`src/rtl/mem_access_stage.sv`:
```
// MEM stage of the 5-stage RV32 pipeline: req/ack data-memory port, load extension, stall and WB registers.
// Optional build macro MISALIGN_TRAP_EN: misaligned H/W accesses are trapped instead of issued.
module mem_access_stage #(
    parameter int unsigned ACK_TIMEOUT = 255
) (
    input  logic        clk,
    input  logic        reset,
    input  logic [31:0] PC_in,
    input  logic [31:0] aluResult_in,
    input  logic [31:0] data2_in,
    input  logic [4:0]  rd_in,
    input  logic [2:0]  funct3_in,
    input  logic        Branch_in,
    input  logic        zero_in,
    input  logic        MemRead_in,
    input  logic        MemWrite_in,
    input  logic        MemtoReg_in,
    input  logic        RegWrite_in,
    output logic        dmem_req,
    output logic        dmem_we,
    output logic [31:0] dmem_addr,
    output logic [31:0] dmem_wdata,
    output logic [3:0]  dmem_be,
    input  logic [31:0] dmem_rdata,
    input  logic        dmem_ack,
    output logic        stall,
    output logic        PCSrc,
    output logic [31:0] PC_branch,
    output logic [31:0] wb_readData,
    output logic [31:0] wb_aluResult,
    output logic [4:0]  wb_rd,
    output logic        wb_MemtoReg,
    output logic        wb_RegWrite,
    output logic        bus_err,
    output logic        misalign
);

    localparam logic [7:0] TMO = 8'(ACK_TIMEOUT);

    typedef enum logic [1:0] {S_IDLE, S_WAIT, S_DONE} state_t;

    state_t      state_q, state_d;
    logic [7:0]  cnt_q, cnt_d;
    logic [31:0] addr_q, addr_d;
    logic [31:0] wdata_q, wdata_d;
    logic [3:0]  be_q, be_d;
    logic        we_q, we_d;
    logic [2:0]  f3_q, f3_d;
    logic [4:0]  rd_q, rd_d;
    logic        m2r_q, m2r_d;
    logic        rw_q, rw_d;
    logic        err_q, err_d;
    logic [31:0] rdata_q, rdata_d;
    logic [31:0] wb_rdata_q, wb_rdata_d;
    logic [31:0] wb_alu_q, wb_alu_d;
    logic [4:0]  wb_rd_q, wb_rd_d;
    logic        wb_m2r_q, wb_m2r_d;
    logic        wb_rw_q, wb_rw_d;

    logic        mem_op;
    logic        mis;
    logic [3:0]  be_new;
    logic [31:0] wdata_new;

    function automatic logic [31:0] load_ext(input logic [2:0] f3, input logic [1:0] a,
                                             input logic [31:0] w);
        logic [7:0]  b;
        logic [15:0] h;
        case (a)
            2'd0:    b = w[7:0];
            2'd1:    b = w[15:8];
            2'd2:    b = w[23:16];
            default: b = w[31:24];
        endcase
        h = a[1] ? w[31:16] : w[15:0];
        case (f3)
            3'b000:  load_ext = {{24{b[7]}}, b};
            3'b100:  load_ext = {24'b0, b};
            3'b001:  load_ext = {{16{h[15]}}, h};
            3'b101:  load_ext = {16'b0, h};
            default: load_ext = w;
        endcase
    endfunction

    assign mem_op = MemRead_in | MemWrite_in;

    // funct3[1:0]: 00 byte, 01 half, anything else (incl. illegal codes) word
    always_comb begin
        case (funct3_in[1:0])
            2'b00: begin
                be_new    = 4'b0001 << aluResult_in[1:0];
                wdata_new = {4{data2_in[7:0]}};
            end
            2'b01: begin
                be_new    = 4'b0011 << {aluResult_in[1], 1'b0};
                wdata_new = {2{data2_in[15:0]}};
            end
            default: begin
                be_new    = 4'b1111;
                wdata_new = data2_in;
            end
        endcase
    end

`ifdef MISALIGN_TRAP_EN
    assign mis = mem_op &
                 (((funct3_in[1:0] == 2'b01) & aluResult_in[0]) |
                  (funct3_in[1] & (aluResult_in[1:0] != 2'b00)));
`else
    assign mis = 1'b0;
`endif

    always_comb begin
        state_d    = state_q;
        cnt_d      = cnt_q;
        addr_d     = addr_q;
        wdata_d    = wdata_q;
        be_d       = be_q;
        we_d       = we_q;
        f3_d       = f3_q;
        rd_d       = rd_q;
        m2r_d      = m2r_q;
        rw_d       = rw_q;
        err_d      = err_q;
        rdata_d    = rdata_q;
        wb_rdata_d = wb_rdata_q;
        wb_alu_d   = wb_alu_q;
        wb_rd_d    = wb_rd_q;
        wb_m2r_d   = wb_m2r_q;
        wb_rw_d    = wb_rw_q;
        stall      = 1'b0;
        dmem_req   = 1'b0;
        bus_err    = 1'b0;
        misalign   = 1'b0;

        case (state_q)
            S_IDLE: begin
                if (mem_op && !mis) begin
                    stall   = 1'b1;
                    addr_d  = aluResult_in;
                    wdata_d = wdata_new;
                    be_d    = be_new;
                    we_d    = MemWrite_in;
                    f3_d    = funct3_in;
                    rd_d    = rd_in;
                    m2r_d   = MemtoReg_in;
                    rw_d    = RegWrite_in;
                    err_d   = 1'b0;
                    rdata_d = '0;
                    cnt_d   = '0;
                    wb_rw_d = 1'b0;
                    state_d = S_WAIT;
                end else begin
                    misalign   = mis;
                    wb_rdata_d = '0;
                    wb_alu_d   = aluResult_in;
                    wb_rd_d    = rd_in;
                    wb_m2r_d   = MemtoReg_in;
                    wb_rw_d    = RegWrite_in & ~mis;
                end
            end
            S_WAIT: begin
                stall   = 1'b1;
                wb_rw_d = 1'b0;
                // Abort cycle: request already withdrawn, so a late ack is ignored
                if (cnt_q == TMO) begin
                    bus_err = 1'b1;
                    err_d   = 1'b1;
                    state_d = S_DONE;
                end else begin
                    dmem_req = 1'b1;
                    if (dmem_ack) begin
                        rdata_d = load_ext(f3_q, addr_q[1:0], dmem_rdata);
                        state_d = S_DONE;
                    end else begin
                        cnt_d = cnt_q + 8'd1;
                    end
                end
            end
            S_DONE: begin
                wb_rdata_d = rdata_q;
                wb_alu_d   = addr_q;
                wb_rd_d    = rd_q;
                wb_m2r_d   = m2r_q;
                wb_rw_d    = rw_q & ~we_q & ~err_q;
                state_d    = S_IDLE;
            end
            default: state_d = S_IDLE;
        endcase
    end

    always_ff @(posedge clk) begin
        if (reset) begin
            state_q    <= S_IDLE;
            cnt_q      <= '0;
            addr_q     <= '0;
            wdata_q    <= '0;
            be_q       <= '0;
            we_q       <= 1'b0;
            f3_q       <= '0;
            rd_q       <= '0;
            m2r_q      <= 1'b0;
            rw_q       <= 1'b0;
            err_q      <= 1'b0;
            rdata_q    <= '0;
            wb_rdata_q <= '0;
            wb_alu_q   <= '0;
            wb_rd_q    <= '0;
            wb_m2r_q   <= 1'b0;
            wb_rw_q    <= 1'b0;
        end else begin
            state_q    <= state_d;
            cnt_q      <= cnt_d;
            addr_q     <= addr_d;
            wdata_q    <= wdata_d;
            be_q       <= be_d;
            we_q       <= we_d;
            f3_q       <= f3_d;
            rd_q       <= rd_d;
            m2r_q      <= m2r_d;
            rw_q       <= rw_d;
            err_q      <= err_d;
            rdata_q    <= rdata_d;
            wb_rdata_q <= wb_rdata_d;
            wb_alu_q   <= wb_alu_d;
            wb_rd_q    <= wb_rd_d;
            wb_m2r_q   <= wb_m2r_d;
            wb_rw_q    <= wb_rw_d;
        end
    end

    assign dmem_we      = dmem_req & we_q;
    assign dmem_addr    = {addr_q[31:2], 2'b00};
    assign dmem_wdata   = wdata_q;
    assign dmem_be      = be_q;
    assign PCSrc        = Branch_in & zero_in & ~stall;
    assign PC_branch    = PC_in;
    assign wb_readData  = wb_rdata_q;
    assign wb_aluResult = wb_alu_q;
    assign wb_rd        = wb_rd_q;
    assign wb_MemtoReg  = wb_m2r_q;
    assign wb_RegWrite  = wb_rw_q;

endmodule

```
`config.mk`:
```
export PLATFORM = ihp-sg13g2
export DESIGN_NAME = mem_access_stage
export DESIGN_NICKNAME = d
export VERILOG_FILES = /design/src/rtl/mem_access_stage.sv
export SDC_FILE = /design/constraint.sdc
export NUM_CORES = 1
export LEC_CHECK = 0
export BUFFER_PORTS_ARGS = -buffer_cell sg13g2_buf_2
export CAP_MARGIN = 20
export CORE_ASPECT_RATIO = 0.5
export CORE_MARGIN = 25
export CORE_UTILIZATION = 55
export CTS_CLUSTER_SIZE = 4
export DETAILED_ROUTE_END_ITERATION = 7
export PLACE_DENSITY = 0.85
export SYNTH_ARGS = -nofsm -noshare
export SYNTH_HDL_FRONTEND = slang
export SYNTH_SLANG_ARGS = --single-unit
```
`constraint.sdc`:
```
create_clock -name clk -period 2.1 [get_ports clk]
set_input_delay 0.21 -clock clk [delete_from_list [all_inputs] [get_ports clk]]
set_output_delay 0.21 -clock clk [all_outputs]
set_load 0.02 [all_outputs]
```
==> impl_results.md, run 1 <==
* Outcome: finished, violations left
* Failing checks: fanout limit
* Vias in the first global route at 8,965
* Drt first pass iters at 4
* Fin crit share at about three quarters
* CTS sink cnt at 193
* Tmin final at approximately 1600 ps
* Clk Latency, worst-skew pair at 370 ps
* Starting DRC count in detailed routing at 649
* Area Growth Syn to Fin at 27.0%
* Slowest stage cell, crit path: nor2b_1
* Max-fanout violation count at 1
* Largest area contributor in the netlist: dfrbpq_1
* Reg-to-reg critical path startpoint: state_q[0]$_SDFFE_PP0P_
* Final hold vios at 0
* Fmax at 623 MHz
* Stages on the worst setup path at 7
* Overall Global Routing Usage at 10.4%
* Final Setup Violations at 0
* Vias per inst at 5.84
* Worst-path cell chain: nor2_2 -> nor2b_1 -> buf_1 -> buf_1 -> buf_1 -> nand2_1 -> a21oi_1
* Post-cts resize count at 0
* Largest stage delay on the critical path at roughly 330 ps
* Number of top-level pins at 322
* Reg area at 9450 um2
* Syn Std Cell Area at 17,900 um2
* DR WL Metal4 at 3.01 mm
* Setup WS post-layout at approximately 500 ps
* Pins Over Slew Limit at 0
* Root Buffer: buf_8
* Drt total wl at 43.9 mm
* Critical Path End Type: flip-flop
* HP Class: primary input to flip-flop
* Total power at 9880 uW
* Setup slack, reg-to-reg at between 400 and 500 ps
* Htree depth at 5
* Tapcells at 0
* RSZ-0062 raised after global routing: no
* Clk slew on worst S/H paths at about 30 ps
* DRC at 0
* Top cell type's share of synthesized area at 52.8%
* Antenna violations before repair at 0
* Die Ht at 178 um
* Commonest non-fill, non-tap cell in the layout: buf_2
* Die W at 305 um
* First-pass GRT wire length at 65.3 mm
* Clock Path Buffers at 3
* Share of layout cells above drive strength 1 at 22.4%
* Synth Instances at 1,110
* Max Clock Skew at 7.30 ps
* CTS tree: built
* Most frequent CP cell: buf_1
* Worst slew pin tran at 478 ps
* Final Net Count at 1,715
* DRT Metal2 WL at about 26 mm
* Post-route insts no fill at 1,569
* Worst setup SP type: flip-flop
* Post-DP HPWL at 35.3 mm
* Largest fanout on the critical path at 8
* Via total after detailed routing at 9,156
* Crit path kind: flip-flop to flip-flop
* Gr ovfl total at 0
* Register bit total from synthesis at around 190
* Worst Path Buf+Inv at 3
* Largest net degree at the start of global routing at 17
* Peak supply drop at 12.3 mV
* CTS Buf Count at 49
* Worst hold slack at 20.7 ps
* Worst Hold Path Cells at 3
* N_diodes at 0
* Core Footprint at ~32,000 um2
* Buffers on Ports at 254
* RePlAce Congestion at 0.523
* Static leakage at 0.710 uW
* # fillers at ~1.4k
* DR WL Metal3 at 14.9 mm
* Delay-heaviest family, CP: buffers and inverters
* Die area at around 54,000 um2
* Worst reg2reg path endpoint: dmem_wdata[6]$_SDFFE_PP0P_
* Slew margin rel. at 80.9%
* Most frequent cells in the layout: 263 x buf_2, 193 x dfrbpq_1, 193 x tiehi, 158 x nor2_1, 139 x nand2_1
* Placed Cells incl. Taps at ~1.5k
* CP required at 2340 ps
* Crit path from: state_q[0]$_SDFFE_PP0P_
* R2R depth at 7
* Synth top area cells: dfrbpq_1 53%, nor2_1 6.4%, nand2_1 5.6%
* Power per cell area at 435 nW/um2
* Critical Path Sink: dmem_wdata[6]$_SDFFE_PP0P_
* Row count at 33
* Avg Inst Size Synth at about 16 um2
* Drt wl/cell at around 28 um
* Ys Warns at 1
* CP arrival at 1850 ps
* Multi-input logic area at between 7000 and 8000 um2
* Place WS at between 400 and 500 ps
* Sum of negative setup slack at 0 ps
* Starting density of the core at 56.4%
* Post-route ant nets at 0
* Yosys cell types at 35
* Seq/Total Area, Yosys at 52.8%
* Max-cap violations at 0
worst reg2reg max path: stages, from the launching register on:
cell	delay (ps)
dfrbpq_1	220
nor2_2	110
nor2b_1	330
buf_1	210
buf_1	210
buf_1	200
nand2_1	110
a21oi_1	80
area by class of cell:
| type | instances | area share, % |
|---|---|---|
| Clock buffer | 49 | 6.61 |
| Timing Repair Buffer | 372 | 14.4 |
| Inverter | 14 | 0.335 |
| Clock inverter | 1 | 0.0239 |
| Sequential cell | 193 | 41.6 |
| Multi-Input combinational cell | 744 | 30.8 |
| Tie cell | 196 | 6.25 |
through the flow:
stage | instance area [um2] | util [%]
finish | 22700 | 71.7
global route | 22700 | 71.7
CTS | 22700 | 71.6
detailed placement | 21100 | 66.6
global placement | 21100 | 66.6
floorplan | 19300 | -
report_power, final:
part	total, uW	internal (uW)	switching [uW]
clock network	3380	2260	1120
registers	5370	5270	97.5
logic	1130	422	709
total	9880	7960	1930
state kept, by name, summed over array words and instances, names as in the netlist:
register	count
addr_q	32
cnt_q	8
dmem_be	4
dmem_wdata	32
err_q	1
f3_q	3
m2r_q	1
rd_q	5
rdata_q	32
rw_q	1
state_q	2
wb_MemtoReg	1
wb_RegWrite	1
wb_aluResult	32
wb_rd	5
wb_readData	32
we_q	1
how the worst min path moves through the flow:
stage / from / to
finish: aluResult_in[12] / addr_q[12]$_SDFFE_PP0P_
global route: aluResult_in[15] / addr_q[15]$_SDFFE_PP0P_
CTS: aluResult_in[28] / addr_q[28]$_SDFFE_PP0P_
detailed placement: rdata_q[2]$_SDFFE_PP0P_ / rdata_q[2]$_SDFFE_PP0P_
global placement: rdata_q[16]$_SDFFE_PP0P_ / rdata_q[16]$_SDFFE_PP0P_
floorplan: rdata_q[7]$_SDFFE_PP0P_ / rdata_q[7]$_SDFFE_PP0P_
repair_timing:
action | CTS | global route
hold buffers | 5 | 2
hold endpoints to repair | 5 | 2
setup buffers | 0 | 0
synthesized netlist by cell type:
cell type,count
a21o_1,6
a21oi_1,106
a21oi_2,2
a221oi_1,11
a22oi_1,48
and2_1,5
and3_1,3
and4_1,2
buf_1,102
buf_16,1
buf_2,46
buf_4,3
buf_8,5
dfrbpq_1,193
inv_1,14
mux2_1,54
mux2_2,1
nand2_1,139
nand2_2,30
nand2b_1,10
nand3_1,6
nand3b_1,1
nand4_1,4
nor2_1,158
nor2_2,2
nor2b_1,30
nor2b_2,1
nor3_1,65
nor3_2,1
nor4_1,2
o21ai_1,55
or2_1,1
or4_1,1
tiehi,1
tielo,1
per-layer routing:
metal | GRT usage [%] | part of all wire, %
Metal5 | 0 | 0.098
Metal4 | 1.16 | 6.8
Metal3 | 12.8 | 34
Metal2 | 29.7 | 59
cell families (layout without fill, tap and decap cells):
family,count (synthesis),in the layout,share of synthesized area (%)
buffers and inverters,171,436,8.04
AND/OR/NAND/NOR,461,461,21.0
multiplexers,55,55,5.58
flip-flops,193,193,52.8
other,2,196,0.0810
AO/OA/AOI/OAI,228,228,12.5
Power figures use the tool's default switching activity.
==> inputs of run 2 (changes only) <==
- CORE_UTILIZATION: 55 -> 48
- PLACE_DENSITY: 0.85 -> 0.79
- clock period: 2.1 -> 1.34 ns (I/O delays scaled with it)
==> run 2 against run 1 <==
The run still ends with fanout limit unresolved. Routed wire length up 5.9%. Total power is 59% higher. Final area rose by 6.0%. Sequential power rose by 57%. Clock power increased by 58%. Critical path depth down 2. Worst setup slack got worse by 480 ps. Die area rose by 11%. Worst hold slack better by 6.5 ps. Utilization fell by 4.8 points. Non-clock buffer count rose by 92. Critical endpoint is now dmem_we.
==> impl_results.md, run 2 (synthesis gave the netlist of run 1 again) <==
* Final hold vios at 0 (unchanged)
* Largest fanout on the critical path at 5 (-3)
* Drt first pass iters at 5 (+1)
* Max Clock Skew at 8.67 ps (+1.37 ps)
* Drt total wl at 46.5 mm (+5.9%)
* Vias per inst at 5.72 (-1.9%)
* Fmax at 755 MHz
* Commonest non-fill, non-tap cell in the layout: buf_2
* Row count at 35 (+6.1%)
* Failing checks: fanout limit
* Max-fanout violation count at 1 (unchanged)
* Critical Path End Type: output pin
* RePlAce Congestion at 0.530 (+1.2%)
* Share of layout cells above drive strength 1 at 23.2% (+0.74 points)
* Post-DP HPWL at 36.1 mm (+2.5%)
* Starting density of the core at 49.7% (-6.8 points)
* Fin crit share at 98.8%
* Gr ovfl total at 0 (unchanged)
* Antenna violations before repair at 0 (unchanged)
* DP Area at 21,400 um2 (+1.3%)
* Post-route insts no fill at 1,661 (+5.9%)
* Most frequent cells in the layout: 272 x buf_2, 193 x tiehi, 188 x dfrbpq_1, 158 x nor2_1, 139 x nand2_1
* Worst slew pin tran at 330 ps (-148 ps)
* Worst setup SP type: flip-flop
* Die area at 60,300 um2 (+11%)
* CTS sink cnt at 193 (unchanged)
* DRC at 0 (unchanged)
* Final Setup Violations at 0 (unchanged)
* Pins Over Slew Limit at 0 (unchanged)
* Tmin final at 1320 ps
* Number of top-level pins at 322 (unchanged)
* Peak supply drop at 27.4 mV (+120%)
* First-pass GRT wire length at 68.5 mm (+4.8%)
* Die W at 323 um (+5.9%)
* HP Class: primary input to flip-flop
* Overall Global Routing Usage at 9.76% (-0.61 points)
* RSZ-0062 raised after global routing: yes
* Cell area after layout at 24,100 um2 (+6.0%)
* N_diodes at 0 (unchanged)
* Placed Cells incl. Taps at 1,537 (+1.7%)
* Drt wl/cell at 28.0 um (about the same)
* Die Ht at 187 um (+5.1%)
* CTS Buf Count at 49 (unchanged)
* CTS tree: built
* Place WS at 58.9 ps (-394 ps)
* Max-cap violations at 0 (unchanged)
* Slew margin rel. at 86.8% (+5.9 points)
* Via total after detailed routing at 9,508 (+3.8%)
* Core Footprint at 36,100 um2 (+14%)
* Power per cell area at 652 nW/um2 (+50%)
* Final Net Count at 1,807 (+5.4%)
* Post-route ant nets at 0 (unchanged)
* Vias in the first global route at 9,387 (+4.7%)
* Clk Latency, worst-skew pair at 370 ps (about the same)
* Buffers on Ports at 254 (unchanged)
* Largest net degree at the start of global routing at 17 (unchanged)
* Outcome: finished, violations left
* CP arrival at 1190 ps (-660 ps)
* Clock Path Buffers at 3 (unchanged)
* Clk slew on worst S/H paths at 30 ps (about the same)
* CP required at 1210 ps (-1130 ps)
* Htree depth at 5 (unchanged)
* Root Buffer: buf_8
* Setup WS post-layout at 16.2 ps (-479 ps)
* Static leakage at 0.921 uW (+30%)
* Area Growth Syn to Fin at 34.6%
* Starting DRC count in detailed routing at 602 (-7.2%)
* Crit path kind: flip-flop to output pin
* Tapcells at 0 (unchanged)
* Sum of negative setup slack at 0 ps (unchanged)
==> run 2: final timing paths <==
check | start | endpoint | slack [ps] | cells after the start
worst max register to register | cnt_q[3]$_SDFFE_PP0P_ | rdata_q[16]$_SDFFE_PP0P_ | 60 | 10
worst min register to register | rdata_q[8]$_SDFFE_PP0P_ | rdata_q[8]$_SDFFE_PP0P_ | 290 | 2
worst min-delay path | dmem_rdata[4] | rdata_q[4]$_SDFFE_PP0P_ | 30 | 4
worst max-delay path | cnt_q[3]$_SDFFE_PP0P_ | dmem_we | 20 | 5
==> run 2: power by group <==
group / switching (uW) / total [uW] / internal [uW]
logic: 1160 / 1960 / 796
registers: 158 / 8420 / 8270
clock network: 1800 / 5340 / 3540
==> run 2: what timing repair did <==
action	4_1_cts	5_1_grt
hold buffers	59	1
pin swaps	5	5
setup endpoints to repair	3	80
hold endpoints to repair	61	1
setup buffers	8	6
gates resized for setup	5	22
==> run 2: routing by layer <==
metal | up-vias | GRT usage, % | wire [um]
Metal2 | 4391 | 27.2 | 27300
Metal5 | - | 0 | 10
Metal3 | 378 | 12.9 | 16700
Metal4 | 2 | 0.687 | 2520
Metal1 | 4737 | - | -
==> run 2: critical path, cell delays in order (launching register included) <==
cell and delay [ps]:
dfrbpq_2 200, and4_1 190, nand3_1 120, and2_2 140, and2_1 80, buf_2 90
==> run 2: metrics by stage <==
step,hold slack [ps],util [%],total power (uW)
6_report,27.2,66.8,15700
4_1_cts,1.74,66.4,15700
3_3_place_gp,268,59.3,10200
3_5_place_dp,268,59.3,10300
5_1_grt,10.4,66.8,16200
2_1_floorplan,240,-,9610
==> run 2: area by class of cell <==
type / count / area (um2)
timing repair buffer: 464 / 4610
multi-input combinational: 744 / 7020
inverter: 14 / 78.0
tie: 196 / 1420
sequential: 193 / 9460
clock buffer: 49 / 1500
clock inverter: 1 / 5.44
fill: 1706 / 12000
==> inputs of run 3 (changes only) <==
- CORE_UTILIZATION: 48 -> 53
- PLACE_DENSITY: 0.79 -> 0.82
- clock period: 1.34 -> 1.3 ns (I/O delays scaled with it)
==> run 3 against run 2 <==
The run ends with fanout limit, setup timing unresolved. Global-route usage up 0.90 points. Sequential cell count unchanged. Routed wire length up 0.54%. Critical path type unchanged. Highest routed layer unchanged.
==> impl_results.md, run 3 (synthesis gave the netlist of run 1 again) <==
* Number of top-level pins at 322 (unchanged)
* Drt wl/cell at 28.0 um (about the same)
* Worst-path cell chain: and4_1 -> nand3_1 -> and2_2 -> and2_1 -> buf_8
* HP Class: primary input to flip-flop
* Delay-heaviest family, CP: simple AND/OR/NAND/NOR gates
* Post-route ant nets at 0 (unchanged)
* Worst setup SP type: flip-flop
* CTS Buf Count at 49 (unchanged)
* N_diodes at 0 (unchanged)
* Fin crit share at 101%
* DP Area at 21,400 um2 (+0.16%)
* Die Ht at 180 um (-3.5%)
* Clock Path Buffers at 3 (unchanged)
* Most frequent cells in the layout: 272 x buf_2, 193 x tiehi, 185 x dfrbpq_1, 158 x nor2_1, 138 x nand2_1
* CTS tree: built
* Root Buffer: buf_8
* Worst Path Buf+Inv at 1 (unchanged)
* Max-cap violations at 0 (unchanged)
* Row count at 34 (-2.9%)
* Largest stage delay on the critical path at 190 ps (about the same)
* Drt total wl at 46.8 mm (+0.54%)
* Die W at 310 um (-4.1%)
* Max Clock Skew at 9.05 ps (+0.378 ps)
* Starting DRC count in detailed routing at 662 (+10%)
* Commonest non-fill, non-tap cell in the layout: buf_2
* Post-route insts no fill at 1,671 (+0.60%)
* RSZ-0062 raised after global routing: yes
* Overall Global Routing Usage at 10.7% (+0.90 points)
* Vias per inst at 5.79 (+1.2%)
* Htree depth at 5 (unchanged)
* Placed Cells incl. Taps at 1,540 (+0.20%)
* Pins Over Slew Limit at 0 (unchanged)
* Tapcells at 0 (unchanged)
* Clk Latency, worst-skew pair at 370 ps (about the same)
* CTS sink cnt at 193 (unchanged)
* Slew margin rel. at 87.4% (+0.56 points)
* Critical Path End Type: output pin
* Largest fanout on the critical path at 3 (-2)
* Setup WS post-layout at -10.2 ps (-26.3 ps)
* Final Setup Violations at 1 (+1)
* DRC at 0 (unchanged)
* Gr ovfl total at 0 (unchanged)
* Fmax at ~760 MHz
* CP required at 1170 ps (-40 ps)
* Tmin final at 1310 ps
* Final hold vios at 0 (unchanged)
* Setup slack, reg-to-reg at 60 ps (about the same)
* Outcome: finished, violations left
* Vias in the first global route at 9,506 (+1.3%)
* CP arrival at 1180 ps (about the same)
* Area Growth Syn to Fin at 35.6%
* Max-fanout violation count at 1 (unchanged)
* Via total after detailed routing at 9,683 (+1.8%)
* Starting density of the core at 53.8% (+4.1 points)
* Power per cell area at 670 nW/um2 (+2.8%)
* RePlAce Congestion at 0.507 (-4.2%)
* Crit path kind: flip-flop to output pin
* Peak supply drop at 19.3 mV (-29%)
* Core Footprint at 33,300 um2 (-7.6%)
* Post-DP HPWL at 35.5 mm (-1.7%)
* Clk slew on worst S/H paths at 30 ps (about the same)
* Largest net degree at the start of global routing at 17 (unchanged)
* Final Net Count at 1,817 (+0.55%)
* Cell area after layout at 24,300 um2 (+0.76%)
* Antenna violations before repair at 0 (unchanged)
* Static leakage at 0.750 uW (-19%)
* Share of layout cells above drive strength 1 at 23.8% (+0.64 points)
* Worst slew pin tran at 316 ps (-14.0 ps)
* Drt first pass iters at 5 (unchanged)
* Buffers on Ports at 254 (unchanged)
* Die area at 55,800 um2 (-7.5%)
* Failing checks: fanout limit, setup timing
* Slowest stage cell, crit path: dfrbpq_2
* First-pass GRT wire length at 69.5 mm (+1.5%)
run 3: cell count changes in the layout (fill, tap and decap cells not counted), sizes merged:
cell         delta
buf             +7
dlygate4sd3     +3
run 3: worst register-to-register path, delay by kind of cell (launching register included):
| family | cells | stage delay [ps] |
|---|---|---|
| AOI/OAI and AO/OA | 1 | 70 |
| buffers and inverters | 5 | 470 |
| DFF | 1 | 190 |
| and+or+nand+nor | 3 | 380 |
run 3: layout make-up:
type	instances	area, um2
Clock buffer	49	1500
Clock inverter	1	5.44
Fill cell	1457	9020
Inverter	14	78.0
Multi-Input combinational cell	744	7050
Sequential cell	193	9470
Tie cell	196	1420
Timing Repair Buffer	474	4760
run 3: worst paths after layout:
path	startpoint	to	cells past startpoint
hold reg to reg	rdata_q[24]$_SDFFE_PP0P_	rdata_q[24]$_SDFFE_PP0P_	2
setup / recovery	cnt_q[6]$_SDFFE_PP0P_	dmem_we	5
hold / removal	dmem_rdata[22]	rdata_q[22]$_SDFFE_PP0P_	3
setup reg to reg	cnt_q[6]$_SDFFE_PP0P_	rdata_q[17]$_SDFFE_PP0P_	9
run 3: metal layers:
metal	GRT usage, %	vias up	routed length (um)
Metal5	0.0181	-	20
Metal4	1.28	4	3420
Metal3	12.9	456	15500
Metal2	30.9	4464	27900
Metal1	-	4759	-
run 3: per-stage QoR:
stage          util, %  TNS, ps  hold WS, ps  power, uW  setup slack [ps]
2_1_floorplan        -        0          236       9900               164
3_3_place_gp      64.4        0          260      10500              64.4
3_5_place_dp      64.4        0          260      10600              22.4
4_1_cts           72.3    -27.5         2.46      16200             -21.8
5_1_grt           72.9     -396         6.30      16800             -83.9
6_report          72.9    -10.2         24.8      16300             -10.2
run 3: timing repair:
action | in CTS | in global routing
setup endpoints to repair | 3 | 98
endpoints found under the hold margin | 63 | 0
gates resized for setup | 12 | 27
hold buffers | 63 | 0
pin swaps | 5 | 3
setup buffers | 12 | 8
run 3: power breakdown:
group / internal (uW) / switching, uW / total, uW
Clock: 3650 / 1870 / 5520
Sequential: 8520 / 163 / 8680
Combinational: 850 / 1220 / 2080
Total: 13000 / 3250 / 16300
